### src/rtl/usr_ctrl_if.sv
// Command/handshake and shift-register drive bundle for usr_ctrl.
// The master side issues commands; the slave side (usr_ctrl) drives sel/data/status.
interface usr_ctrl_if #(
    parameter int unsigned WIDTH = 4,
    parameter int unsigned CNT_W = 3
);
    logic                      cmd_valid;
    logic                      cmd_ready;
    logic [1:0]                cmd_op;
    logic [CNT_W-1:0]          cmd_count;
    logic [WIDTH-1:0]          cmd_data;
    logic [(1 << CNT_W)-1:0]   cmd_serial;
    logic                      abort;
    logic [1:0]                sel;
    logic [WIDTH-1:0]          data_out;
    logic                      shift_right_data;
    logic                      shift_left_data;
    logic                      busy;
    logic                      done;
    logic                      aborted;

    modport master (
        output cmd_valid, cmd_op, cmd_count, cmd_data, cmd_serial, abort,
        input  cmd_ready, sel, data_out, shift_right_data, shift_left_data,
               busy, done, aborted
    );

    modport slave (
        input  cmd_valid, cmd_op, cmd_count, cmd_data, cmd_serial, abort,
        output cmd_ready, sel, data_out, shift_right_data, shift_left_data,
               busy, done, aborted
    );
endinterface

### src/rtl/usr_ctrl.sv
// Command sequencer for a universal shift register: accepts nop/shift/load
// commands and drives registered sel, parallel data and serial input bits.
module usr_ctrl #(
    parameter int unsigned WIDTH = 4,
    parameter int unsigned CNT_W = 3
) (
    input logic       clk,
    input logic       reset,
    usr_ctrl_if.slave bus
);
    localparam int unsigned PW = 1 << CNT_W;

    typedef enum logic [1:0] {IDLE, LOAD, SHIFT, DONE} state_t;

    state_t           state_q, state_d;
    logic [1:0]       op_q, op_d;
    logic [1:0]       sel_q, sel_d;
    logic [PW-1:0]    pat_q, pat_d;
    logic [CNT_W:0]   rem_q, rem_d;
    logic [CNT_W-1:0] idx_q, idx_d;
    logic [WIDTH-1:0] data_out_q, data_out_d;
    logic             srd_q, srd_d;
    logic             sld_q, sld_d;
    logic             busy_q, busy_d;
    logic             done_q, done_d;
    logic             aborted_q, aborted_d;

    always_comb begin
        state_d    = state_q;
        op_d       = op_q;
        pat_d      = pat_q;
        rem_d      = rem_q;
        idx_d      = idx_q;
        data_out_d = data_out_q;
        sel_d      = 2'b00;
        srd_d      = 1'b0;
        sld_d      = 1'b0;
        done_d     = 1'b0;
        aborted_d  = 1'b0;

        case (state_q)
            IDLE: begin
                if (bus.cmd_valid) begin
                    op_d  = bus.cmd_op;
                    pat_d = bus.cmd_serial;
                    // Extra MSB lets a count of 0 stand for 2^CNT_W without wrapping.
                    rem_d = {(bus.cmd_count == '0), bus.cmd_count};
                    idx_d = '0;
                    case (bus.cmd_op)
                        2'b11: begin
                            state_d    = LOAD;
                            sel_d      = 2'b11;
                            data_out_d = bus.cmd_data;
                        end
                        2'b01, 2'b10: begin
                            state_d = SHIFT;
                            sel_d   = bus.cmd_op;
                            srd_d   = (bus.cmd_op == 2'b01) & bus.cmd_serial[0];
                            sld_d   = (bus.cmd_op == 2'b10) & bus.cmd_serial[0];
                        end
                        default: begin
                            state_d = DONE;
                            done_d  = 1'b1;
                        end
                    endcase
                end
            end
            LOAD: begin
                state_d   = DONE;
                done_d    = 1'b1;
                aborted_d = bus.abort;
            end
            SHIFT: begin
                if (bus.abort || rem_q == (CNT_W+1)'(1)) begin
                    state_d   = DONE;
                    done_d    = 1'b1;
                    aborted_d = bus.abort;
                end else begin
                    rem_d = rem_q - (CNT_W+1)'(1);
                    idx_d = idx_q + CNT_W'(1);
                    sel_d = op_q;
                    srd_d = (op_q == 2'b01) & pat_q[idx_d];
                    sld_d = (op_q == 2'b10) & pat_q[idx_d];
                end
            end
            DONE: state_d = IDLE;
            default: state_d = IDLE;
        endcase

        busy_d = (state_d != IDLE);
    end

    always_ff @(posedge clk or negedge reset) begin
        if (!reset) begin
            state_q    <= IDLE;
            op_q       <= 2'b00;
            pat_q      <= '0;
            rem_q      <= '0;
            idx_q      <= '0;
            data_out_q <= '0;
            sel_q      <= 2'b00;
            srd_q      <= 1'b0;
            sld_q      <= 1'b0;
            busy_q     <= 1'b0;
            done_q     <= 1'b0;
            aborted_q  <= 1'b0;
        end else begin
            state_q    <= state_d;
            op_q       <= op_d;
            pat_q      <= pat_d;
            rem_q      <= rem_d;
            idx_q      <= idx_d;
            data_out_q <= data_out_d;
            sel_q      <= sel_d;
            srd_q      <= srd_d;
            sld_q      <= sld_d;
            busy_q     <= busy_d;
            done_q     <= done_d;
            aborted_q  <= aborted_d;
        end
    end

    assign bus.cmd_ready        = (state_q == IDLE) && reset;
    assign bus.sel              = sel_q;
    assign bus.data_out         = data_out_q;
    assign bus.shift_right_data = srd_q;
    assign bus.shift_left_data  = sld_q;
    assign bus.busy             = busy_q;
    assign bus.done             = done_q;
    assign bus.aborted          = aborted_q;
endmodule

### src/flat_wrapper.sv
// flat-port wrapper written by rule: the top's interface ports become plain ports
module usr_ctrl_flat 
#(
    parameter int unsigned WIDTH = 4,
    parameter int unsigned CNT_W = 3
)
  (clk, reset, bus_cmd_valid, bus_cmd_op, bus_cmd_count, bus_cmd_data, bus_cmd_serial, bus_abort, bus_cmd_ready, bus_sel, bus_data_out, bus_shift_right_data, bus_shift_left_data, bus_busy, bus_done, bus_aborted);
  usr_ctrl_if #(.WIDTH(WIDTH), .CNT_W(CNT_W)) bus_i ();
  input logic clk;
  input logic reset;
  input wire logic [$bits(bus_i.cmd_valid)-1:0] bus_cmd_valid;
  input wire logic [$bits(bus_i.cmd_op)-1:0] bus_cmd_op;
  input wire logic [$bits(bus_i.cmd_count)-1:0] bus_cmd_count;
  input wire logic [$bits(bus_i.cmd_data)-1:0] bus_cmd_data;
  input wire logic [$bits(bus_i.cmd_serial)-1:0] bus_cmd_serial;
  input wire logic [$bits(bus_i.abort)-1:0] bus_abort;
  output wire logic [$bits(bus_i.cmd_ready)-1:0] bus_cmd_ready;
  output wire logic [$bits(bus_i.sel)-1:0] bus_sel;
  output wire logic [$bits(bus_i.data_out)-1:0] bus_data_out;
  output wire logic [$bits(bus_i.shift_right_data)-1:0] bus_shift_right_data;
  output wire logic [$bits(bus_i.shift_left_data)-1:0] bus_shift_left_data;
  output wire logic [$bits(bus_i.busy)-1:0] bus_busy;
  output wire logic [$bits(bus_i.done)-1:0] bus_done;
  output wire logic [$bits(bus_i.aborted)-1:0] bus_aborted;
  assign bus_i.cmd_valid = bus_cmd_valid;
  assign bus_i.cmd_op = bus_cmd_op;
  assign bus_i.cmd_count = bus_cmd_count;
  assign bus_i.cmd_data = bus_cmd_data;
  assign bus_i.cmd_serial = bus_cmd_serial;
  assign bus_i.abort = bus_abort;
  assign bus_cmd_ready = bus_i.cmd_ready;
  assign bus_sel = bus_i.sel;
  assign bus_data_out = bus_i.data_out;
  assign bus_shift_right_data = bus_i.shift_right_data;
  assign bus_shift_left_data = bus_i.shift_left_data;
  assign bus_busy = bus_i.busy;
  assign bus_done = bus_i.done;
  assign bus_aborted = bus_i.aborted;
  usr_ctrl #(.WIDTH(WIDTH), .CNT_W(CNT_W)) u_core (.clk(clk), .reset(reset), .bus(bus_i));
endmodule
### config.mk
export PLATFORM = ihp-sg13g2
export DESIGN_NAME = usr_ctrl_flat
export DESIGN_NICKNAME = d
export VERILOG_FILES = /design/src/rtl/usr_ctrl_if.sv /design/src/rtl/usr_ctrl.sv /design/src/flat_wrapper.sv
export SDC_FILE = /design/constraint.sdc
export NUM_CORES = 1
export LEC_CHECK = 0
export BUFFER_PORTS_ARGS = -buffer_cell sg13g2_buf_2
export CAP_MARGIN = 20
export CORE_MARGIN = 24
export CORE_UTILIZATION = 35
export DETAILED_ROUTE_END_ITERATION = 16
export PLACE_DENSITY = 0.61
export SKIP_LAST_GASP = 1
export SLEW_MARGIN = 20
export SYNTH_ARGS = -nofsm -noshare
export SYNTH_HDL_FRONTEND = slang
export SYNTH_SLANG_ARGS = --single-unit
### constraint.sdc
create_clock -name clk -period 2 [get_ports clk]
set_clock_uncertainty 0.1 [all_clocks]
set_input_delay 0.1 -clock clk [delete_from_list [all_inputs] [get_ports clk]]
set_output_delay 0.1 -clock clk [all_outputs]
set_load 0.05 [all_outputs]
==> results of run 1 <==
per-layer routing:
layer	part of all wire [%]	global-route usage, %	vias up	wire, µm
Metal5	0	0	-	0
Metal4	1.6	0.05210	0	74
Metal3	41	6.023	13	1955
Metal2	57	10.24	467	2724
Metal1	-	-	603	-
cell type report:
cell class,count,area (µm²)
clock buffer,9,130.6
clock inverter,2,10.89
fill,419,3897
inverter,5,27.22
multi-input combinational,92,1023
sequential,30,1470
timing repair buffer,51,546.1
layout by cell type, fill, tap and decap left out:
| cell | synthesis | routed |
|---|---|---|
| or2_1 | 1 | 1 |
| buf_4 | 0 | 9 |
| dfrbpq_1 | 30 | 30 |
| a22oi_1 | 1 | 1 |
| and2_1 | 3 | 3 |
| buf_2 | 1 | 32 |
| nand2b_1 | 1 | 1 |
| nor2b_1 | 3 | 3 |
| mux2_1 | 15 | 15 |
| nand2b_2 | 1 | 1 |
| o21ai_1 | 16 | 16 |
| nor2_2 | 2 | 2 |
| a21oi_1 | 13 | 13 |
| and2_2 | 2 | 2 |
| a21o_1 | 5 | 5 |
| inv_1 | 5 | 7 |
| nor4_1 | 2 | 2 |
| nand4_1 | 1 | 1 |
| nand2_2 | 1 | 1 |
| buf_1 | 0 | 6 |
| nand3b_1 | 6 | 6 |
| nor2_1 | 4 | 4 |
| xnor2_1 | 1 | 1 |
| dlygate4sd3_1 | 0 | 13 |
| nor2b_2 | 1 | 1 |
| nand2_1 | 6 | 6 |
| nor3_1 | 7 | 7 |
kinds of logic (layout without fill, tap and decap cells):
kind of cell           after synthesis  count (layout)
AND/OR/NAND/NOR                     41              41
AO/OA/AOI/OAI                       35              35
multiplexers                        15              15
XOR/XNOR                             1               1
flip-flops                          30              30
buffers and inverters                8              67
what timing repair did:
| item | CTS | global route |
|---|---|---|
| endpoints found under the setup margin | 0 | 0 |
| hold buffers | 13 | 0 |
| endpoints found under the hold margin | 15 | 0 |
| setup buffers | 0 | 0 |
state kept, by name, indices dropped and copies added, names as in the netlist:
name	count
u_core.pat_q	8
u_core.bus.data_out	4
u_core.rem_q	4
u_core.idx_q	3
u_core.bus.sel	2
u_core.op_q	2
u_core.state_q	2
u_core.bus.aborted	1
u_core.bus.busy	1
u_core.bus.done	1
u_core.bus.shift_left_data	1
u_core.bus.shift_right_data	1
worst register-to-register path: cells and delay by family, from the launching register on:
| kind | cells | stage delay [ns] |
|---|---|---|
| AOI/OAI and AO/OA | 4 | 0.71 |
| DFF | 1 | 0.24 |
| and+or+nand+nor | 1 | 0.11 |
worst paths after layout:
check / startpoint / to / slack, ns / depth (start not counted)
worst max-delay path: u_core.rem_q[0]$_DFFE_PN0P_ / u_core.rem_q[2]$_DFFE_PN0P_ / 0.72 / 5
worst min-delay path: reset / u_core.pat_q[2]$_DFFE_PN0P_ / 0.01 / 1
worst max register to register: u_core.rem_q[0]$_DFFE_PN0P_ / u_core.rem_q[2]$_DFFE_PN0P_ / 0.72 / 5
worst min register to register: u_core.rem_q[3]$_DFFE_PN0P_ / u_core.rem_q[3]$_DFFE_PN0P_ / 0.21 / 2
max in group asynchronous: reset / u_core.idx_q[2]$_DFFE_PN0P_ / 1.29 / 3
min in group clk: bus_cmd_count[1] / u_core.rem_q[1]$_DFFE_PN0P_ / 0.02 / 3
where the power goes:
group          total [mW]  internal [mW]  switching [mW]
registers            1.32           1.18           0.135
logic               0.691          0.311           0.380
clock network       0.311          0.167           0.143
through the flow:
stage | util [%] | total power, mW
after floorplan | - | 1.839
after global placement | 40.17 | 1.991
after detailed placement | 40.17 | 2.010
after CTS | 45.15 | 2.340
after global routing | 45.15 | 2.453
final | 45.15 | 2.317
==> flow_summary.toml, run 1 <==
[synthesis]
synthMuxAreaShare_pct = 10.56
syn_area_um2 = 2576
ys_seq_area_share_pct = 57.04
syn_area_per_cell_um2 = 19.82
yosysMostFrequentCell = "dfrbpq_1"
synth.distinct_cells = 25
netlist_instances = 130
syn_nets = 151
synth-main-ff-cell = "dfrbpq_1"
synth_common_cells = "dfrbpq_1 (30), o21ai_1 (16), mux2_1 (15), a21oi_1 (13), nor3_1 (7)"
netlist.top_cell.by_area = "dfrbpq_1"
synth_area_leaders = "dfrbpq_1 (57%), mux2_1 (11%), o21ai_1 (5.6%)"
ys_ff_latch = 30
netlist.area_leader.share_pct = 57.04
synth-simple-area-share_pct = 15.49
synth_comb_area_leader = "simple AND/OR/NAND/NOR gates"
synth-xor-area-share_pct = 0.5634
synth_compound_area_share_pct = 13.10
yosysWarningCount = 1

[drt]
drc = 0
ant_nets = 0
routed_wl_um = 4754
via_count = 1083
wire_per_inst_um = 25.15
via_per_inst = 5.730
first_pass_iters = 4
drtIter0Drc = 47

[layout]
area_growth_pct = 24.51
drive_gt1_share_pct = 25.40
fin_cells = 189
antenna_cells = 0
nets = 210
design_area_um2 = 3208

[sta]
worst_slack_ns = 0.7213
slew_headroom_pct = 84.60
fin_crit_ns = 1.279
setup_viol = 0
fmax_mhz = 782.1
grt_setup_unrepaired = "no"
timing.final.max_slew_violations = 0
drv_fanout = 0
timing.final.crit_share_pct = 63.93
worstMarginPinSlew_ns = 0.3861
hold_slack_ns = 0.01341
hold_viol_final = 0
fin_tns_setup_ns = 0

[global_routing]
grt_pass1_wl_um = 7444
grt_max_degree = 9
overflow = 0
grtUsageTotal_pct = 3.953
grt_pass1_vias = 1180
antenna_found_initial = 0

[worst_setup_path]
worst-path-max-fanout = 8
path_common_cell = "a21oi_1"
worst_ep_required_time_ns = 1.99
worstPathArrival_ns = 1.27
start_kind = "register"
path_delay_family = "compound AO/OA/AOI/OAI gates"
worstPathCellList = "nor2b_1 -> a21o_1 -> o21ai_1 -> a21oi_1 -> a21oi_1"
critical_path_buf_inv_count = 0
endpoint_kind = "register"
criticalPathCategory = "reg -> reg"
slowest_delay_ns = 0.33
crit_path_top_delay_cell = "o21ai_1"

[floorplanning]
nWellTaps = 0
dieArea_um2 = 17900
ios = 33
fp.coreArea_um2 = 7105
start_util_pct = 36.26
rows = 22
die_x_um = 133.8
fp.dieH_um = 133.8

[place]
place_area_um2 = 2854
dpl.cell_count = 165
hpwl_um = 3593
portBuffers = 32
dp_slack_ns = 0.7158
gp_congestion = 0.4953

[power]
max-vdd-ir-drop_uv = 6762
powerDensity_nw_per_um2 = 722.2
p_leak_nw = 264.5

[clock_network]
htreeDepth = 3
numCtsBuffers = 9
cts.reportedPaths.clkPinSlew_ns = 0.04
cts_tree = "done"
cts_resized = 0
cts-root-buf = "buf_4"
clock_sinks = 30
clockBufferDepth = 2
clock_latency_ns = 0.22

[min_path]
hold_class = "in -> async"

[run_status]
status = "complete, no violations"

[flow_run]
drv_cap = 0
(Power assumes the default switching activity.)
==> run 2, diff against run 1 <==
==> constraint.sdc (replaced) <==
create_clock -name clk -period 1.2 [get_ports clk]
set_clock_uncertainty 0.1 [all_clocks]
set_input_delay 0.06 -clock clk [delete_from_list [all_inputs] [get_ports clk]]
set_output_delay 0.06 -clock clk [all_outputs]
set_load 0.05 [all_outputs]
==> flow_summary.toml, run 2 (same netlist as run 1, synthesis figures left out) <==
[run_status]
status = "complete, no violations"

[floorplanning]
fp.dieH_um = 133.8
rows = 22
die_x_um = 133.8
dieArea_um2 = 17900
fp.coreArea_um2 = 7105
start_util_pct = 36.26
nWellTaps = 0
ios = 33

[sta]
grt_setup_unrepaired = "no"
hold_viol_final = 0
timing.final.crit_share_pct = 93.80
slew_headroom_pct = 91.24
fin_tns_setup_ns = 0
setup_viol = 0
worstMarginPinSlew_ns = 0.2196
timing.final.max_slew_violations = 0
drv_fanout = 0
worst_slack_ns = 0.07446
fin_crit_ns = 1.126
fmax_mhz = 888.5

[power]
comb_power_share_pct = 31.4
p_int_mw = 2.793
max-vdd-ir-drop_uv = 6143
powerDensity_nw_per_um2 = 1169
p_leak_nw = 255.5
p_sw_mw = 1.120
swShare_pct = 28.63
p_seq_share_pct = 55.4
pwr-share-clk_pct = 13.1

[layout]
final_common_cell = "buf_2"
nets = 220
top_register = "u_core.pat_q"
largest_register_ffs = 8
drive_gt1_share_pct = 25.13
most-common-layout-cells = "buf_2 (34), dfrbpq_1 (30), dlygate4sd3_1 (20)"
design_area_um2 = 3348
fin_cells = 199
antenna_cells = 0
area_growth_pct = 29.93

[global_routing]
grt_pass1_vias = 1198
antenna_found_initial = 0
grtUsageTotal_pct = 4.140
grt_pass1_wl_um = 7869
overflow = 0
grt_max_degree = 9

[worst_setup_path]
r2r_slack_ns = 0.07
r2r_end = "u_core.pat_q[5]$_DFFE_PN0P_"
r2r-start = "u_core.state_q[1]$_DFF_PN0_"
worst_ep_required_time_ns = 1.20
start_kind = "register"
endpoint_kind = "register"
r2r_cells = 4
worstPathArrival_ns = 1.12
criticalPathCategory = "reg -> reg"
worst-path-max-fanout = 7

[drt]
via_count = 1177
drtIter0Drc = 66
ant_nets = 0
drc = 0
first_pass_iters = 4
wire_per_inst_um = 25.34
via_per_inst = 5.915
routed_wl_um = 5042

[place]
place_area_um2 = 2878
gp_congestion = 0.4927
dpl.cell_count = 168
dp_slack_ns = 0.08373
portBuffers = 32
hpwl_um = 3835

[clock_network]
cts-root-buf = "buf_4"
htreeDepth = 3
clock_latency_ns = 0.22
numCtsBuffers = 9
cts_tree = "done"
cts_setup_buffers = 0
cts.reportedPaths.clkPinSlew_ns = 0.04
clockBufferDepth = 2
clock_sinks = 30

[min_path]
min_to = "u_core.rem_q[3]$_DFFE_PN0P_"
hold_depth = 2
hold_class = "reg -> reg"
holdCritStartpoint = "u_core.rem_q[3]$_DFFE_PN0P_"

[flow_run]
drv_cap = 0
run 2: cell count changes in the layout (fill, tap and decap cells not counted), sizes merged:
cell / before / now
dlygate4sd3: 13 / 20
buf: 47 / 50
run 2: critical path, cell delays in order (launching register included):
cell and delay, ns:
dfrbpq_1 0.24, nor2_2 0.11, and2_2 0.15, buf_1 0.20, mux2_1 0.20
run 2: area by class of cell:
type | instances | area (µm²)
Clock buffer | 9 | 130.6
Clock inverter | 2 | 10.89
Fill cell | 423 | 3758
Inverter | 5 | 27.22
Multi-Input combinational cell | 92 | 1023
Sequential cell | 30 | 1470
Timing Repair Buffer | 61 | 685.8
run 2: power groups by stage:
| stage | clock (mW) | combinational [mW] | sequential, mW |
|---|---|---|---|
| after floorplan | 0 | 0.707 | 2.36 |
| after global placement | 0 | 1.17 | 2.17 |
| after detailed placement | 0 | 1.19 | 2.18 |
| after CTS | 0.526 | 1.24 | 2.17 |
| after global routing | 0.573 | 1.35 | 2.22 |
| final | 0.514 | 1.23 | 2.17 |
run 2: worst max-delay path by stage:
stage	start	end	slack, ns	depth (start not counted)
5_1_grt	u_core.state_q[1]$_DFF_PN0_	u_core.bus.data_out[3]$_DFFE_PN0P_	0.02	5
6_report	u_core.state_q[1]$_DFF_PN0_	u_core.pat_q[5]$_DFFE_PN0P_	0.07	4
2_1_floorplan	u_core.state_q[1]$_DFF_PN0_	u_core.bus.data_out[0]$_DFFE_PN0P_	0.21	5
3_5_place_dp	u_core.state_q[1]$_DFF_PN0_	u_core.pat_q[2]$_DFFE_PN0P_	0.08	4
4_1_cts	u_core.state_q[1]$_DFF_PN0_	u_core.pat_q[5]$_DFFE_PN0P_	0.07	4
3_3_place_gp	u_core.state_q[1]$_DFF_PN0_	u_core.pat_q[2]$_DFFE_PN0P_	0.13	4
run 2: metrics by stage:
step	hold WS, ns	power, mW	util [%]
after global placement	0.1374	3.335	40.50
after CTS	0.2168	3.937	47.09
after global routing	0.2363	4.147	47.11
after floorplan	0.03940	3.065	-
after detailed placement	0.1336	3.375	40.50
final	0.2163	3.914	47.11
run 2: metal layers:
metal   vias to the layer above  wire length [µm]  track usage (%)
Metal4                        2               154                0
Metal2                      519              2814            11.12
Metal5                        -                22                0
Metal1                      624                 -                -
Metal3                       32              2051            6.043
run 2: timing repair:
action	in CTS	in global routing
endpoints found under the setup margin	0	4
endpoints found under the hold margin	23	0
gates resized for setup	0	1
hold buffers	20	0
==> run 3, diff against run 2 <==
==> constraint.sdc (replaced) <==
create_clock -name clk -period 1.25 [get_ports clk]
set_clock_uncertainty 0.1 [all_clocks]
set_input_delay 0.0625 -clock clk [delete_from_list [all_inputs] [get_ports clk]]
set_output_delay 0.0625 -clock clk [all_outputs]
set_load 0.05 [all_outputs]
==> flow_summary.toml, run 3 (same netlist as run 1, synthesis figures left out) <==
[power]
p_seq_share_pct = 55.5
max-vdd-ir-drop_uv = 9258
swShare_pct = 28.49
comb_power_share_pct = 31.4
p_total_mw = 3.758
pwr-share-clk_pct = 13.2
p_sw_mw = 1.071
powerDensity_nw_per_um2 = 1129
p_int_mw = 2.687
p_leak_nw = 256.5

[layout]
largest_register_ffs = 8
final_common_cell = "buf_2"
area_growth_pct = 29.23
nets = 220
drive_gt1_share_pct = 25.13
nFillCells = 420
top_register = "u_core.pat_q"
antenna_cells = 0
fin_cells = 199
design_area_um2 = 3329
final_util_pct = 46.86
most-common-layout-cells = "buf_2 (34), dfrbpq_1 (30), dlygate4sd3_1 (18)"

[worst_setup_path]
start_kind = "register"
r2r_end = "u_core.bus.data_out[2]$_DFFE_PN0P_"
worstPathCellList = "nor2_2 -> and2_2 -> and2_2 -> nand2_2 -> mux2_1"
worstPathArrival_ns = 1.10
r2r-start = "u_core.state_q[1]$_DFF_PN0_"
slowest_delay_ns = 0.24
endpoint_kind = "register"
crit_path_top_delay_cell = "dfrbpq_1"
worst_ep_required_time_ns = 1.25
criticalPathCategory = "reg -> reg"
cp-endpoint = "u_core.bus.data_out[2]$_DFFE_PN0P_"
r2r_cells = 5
r2r_slack_ns = 0.15
worst-path-max-fanout = 7
startpoint = "u_core.state_q[1]$_DFF_PN0_"
path_common_cell = "and2_2"

[clock_network]
cts-root-buf = "buf_4"
cts_tree = "done"
clockBufferDepth = 2
clock_latency_ns = 0.22
numCtsBuffers = 9
htreeDepth = 3
clock_sinks = 30
cts.reportedPaths.clkPinSlew_ns = 0.04

[floorplanning]
nWellTaps = 0
start_util_pct = 36.26
rows = 22
die_x_um = 133.8
fp.dieH_um = 133.8
dieArea_um2 = 17900
ios = 33
fp.coreArea_um2 = 7105

[global_routing]
antenna_found_initial = 0
grt_max_degree = 9
grt_pass1_vias = 1206
grtUsageTotal_pct = 4.123
grt_pass1_wl_um = 7747
overflow = 0

[place]
hpwl_um = 3652
gp_congestion = 0.4952
dpl.cell_count = 167
portBuffers = 32
dp_slack_ns = 0.07264
place_area_um2 = 2870

[sta]
hold_slack_ns = 0.007422
fmax_mhz = 912.2
fin_crit_ns = 1.096
grt_setup_unrepaired = "no"
worst_slack_ns = 0.1538
timing.final.crit_share_pct = 87.70
timing.final.max_slew_violations = 0
setup_viol = 0
fin_tns_setup_ns = 0
worstMarginPinSlew_ns = 0.2322
hold_viol_final = 0
slew_headroom_pct = 90.74
drv_fanout = 0

[min_path]
hold_depth = 3
hold_class = "in -> reg"

[flow_run]
drv_cap = 0

[drt]
via_count = 1183
drc = 0
ant_nets = 0
first_pass_iters = 4
wire_per_inst_um = 25.20
route.metal3.wl_um = 2090
metal2_length_um = 2786
routed_wl_um = 5014
via_per_inst = 5.945
wl_metal4_um = 136
drtIter0Drc = 91

[run_status]
status = "complete, no violations"
==> run 3: repair_timing <==
item | CTS | global route
gates resized for setup | 0 | 0
hold endpoints to repair | 19 | 0
setup buffers | 0 | 3
setup endpoints to repair | 0 | 5
hold buffers | 18 | 0
==> run 3: metal layers <==
| layer | vias to the layer above | GRT usage (%) | share of wire, % |
|---|---|---|---|
| Metal5 | - | 0 | 0 |
| Metal1 | 625 | - | - |
| Metal2 | 536 | 10.73 | 56 |
| Metal3 | 22 | 6.282 | 42 |
| Metal4 | 0 | 0 | 2.7 |
==> run 3: power groups by stage <==
stage	clock (mW)	sequential, mW	combinational [mW]
after floorplan	0	2.26	0.679
after global placement	0	2.09	1.11
after detailed placement	0	2.10	1.12
after CTS	0.516	2.09	1.17
after global routing	0.554	2.13	1.29
final	0.495	2.08	1.18
==> run 3: how the worst min path moves through the flow <==
stage             startpoint  slack, ns                                    to
2_1_floorplan      bus_abort       0.04          u_core.bus.aborted$_DFF_PN0_
3_3_place_gp       bus_abort       0.14          u_core.bus.aborted$_DFF_PN0_
3_5_place_dp       bus_abort       0.14          u_core.bus.aborted$_DFF_PN0_
4_1_cts        bus_cmd_op[0]      0.005  u_core.bus.shift_left_data$_DFF_PN0_
5_1_grt        bus_cmd_op[0]       0.01  u_core.bus.shift_left_data$_DFF_PN0_
6_report       bus_cmd_op[0]      0.007  u_core.bus.shift_left_data$_DFF_PN0_
==> run 3: layout make-up <==
cell class | count | area, µm² | share of cell area (%)
repair buffers | 61 | 667.7 | 20.05
multi-input cells | 92 | 1023 | 30.74
clock buffers | 9 | 130.6 | 3.924
clock inverters | 2 | 10.89 | 0.3270
flip-flops and latches | 30 | 1470 | 44.14
inverters | 5 | 27.22 | 0.8174
==> run 3: critical path: cells and delay by family (launching register included) <==
family,cells,cell delay [ns]
AND/OR/NAND/NOR,4,0.49
flip-flops,1,0.24
multiplexers,1,0.16
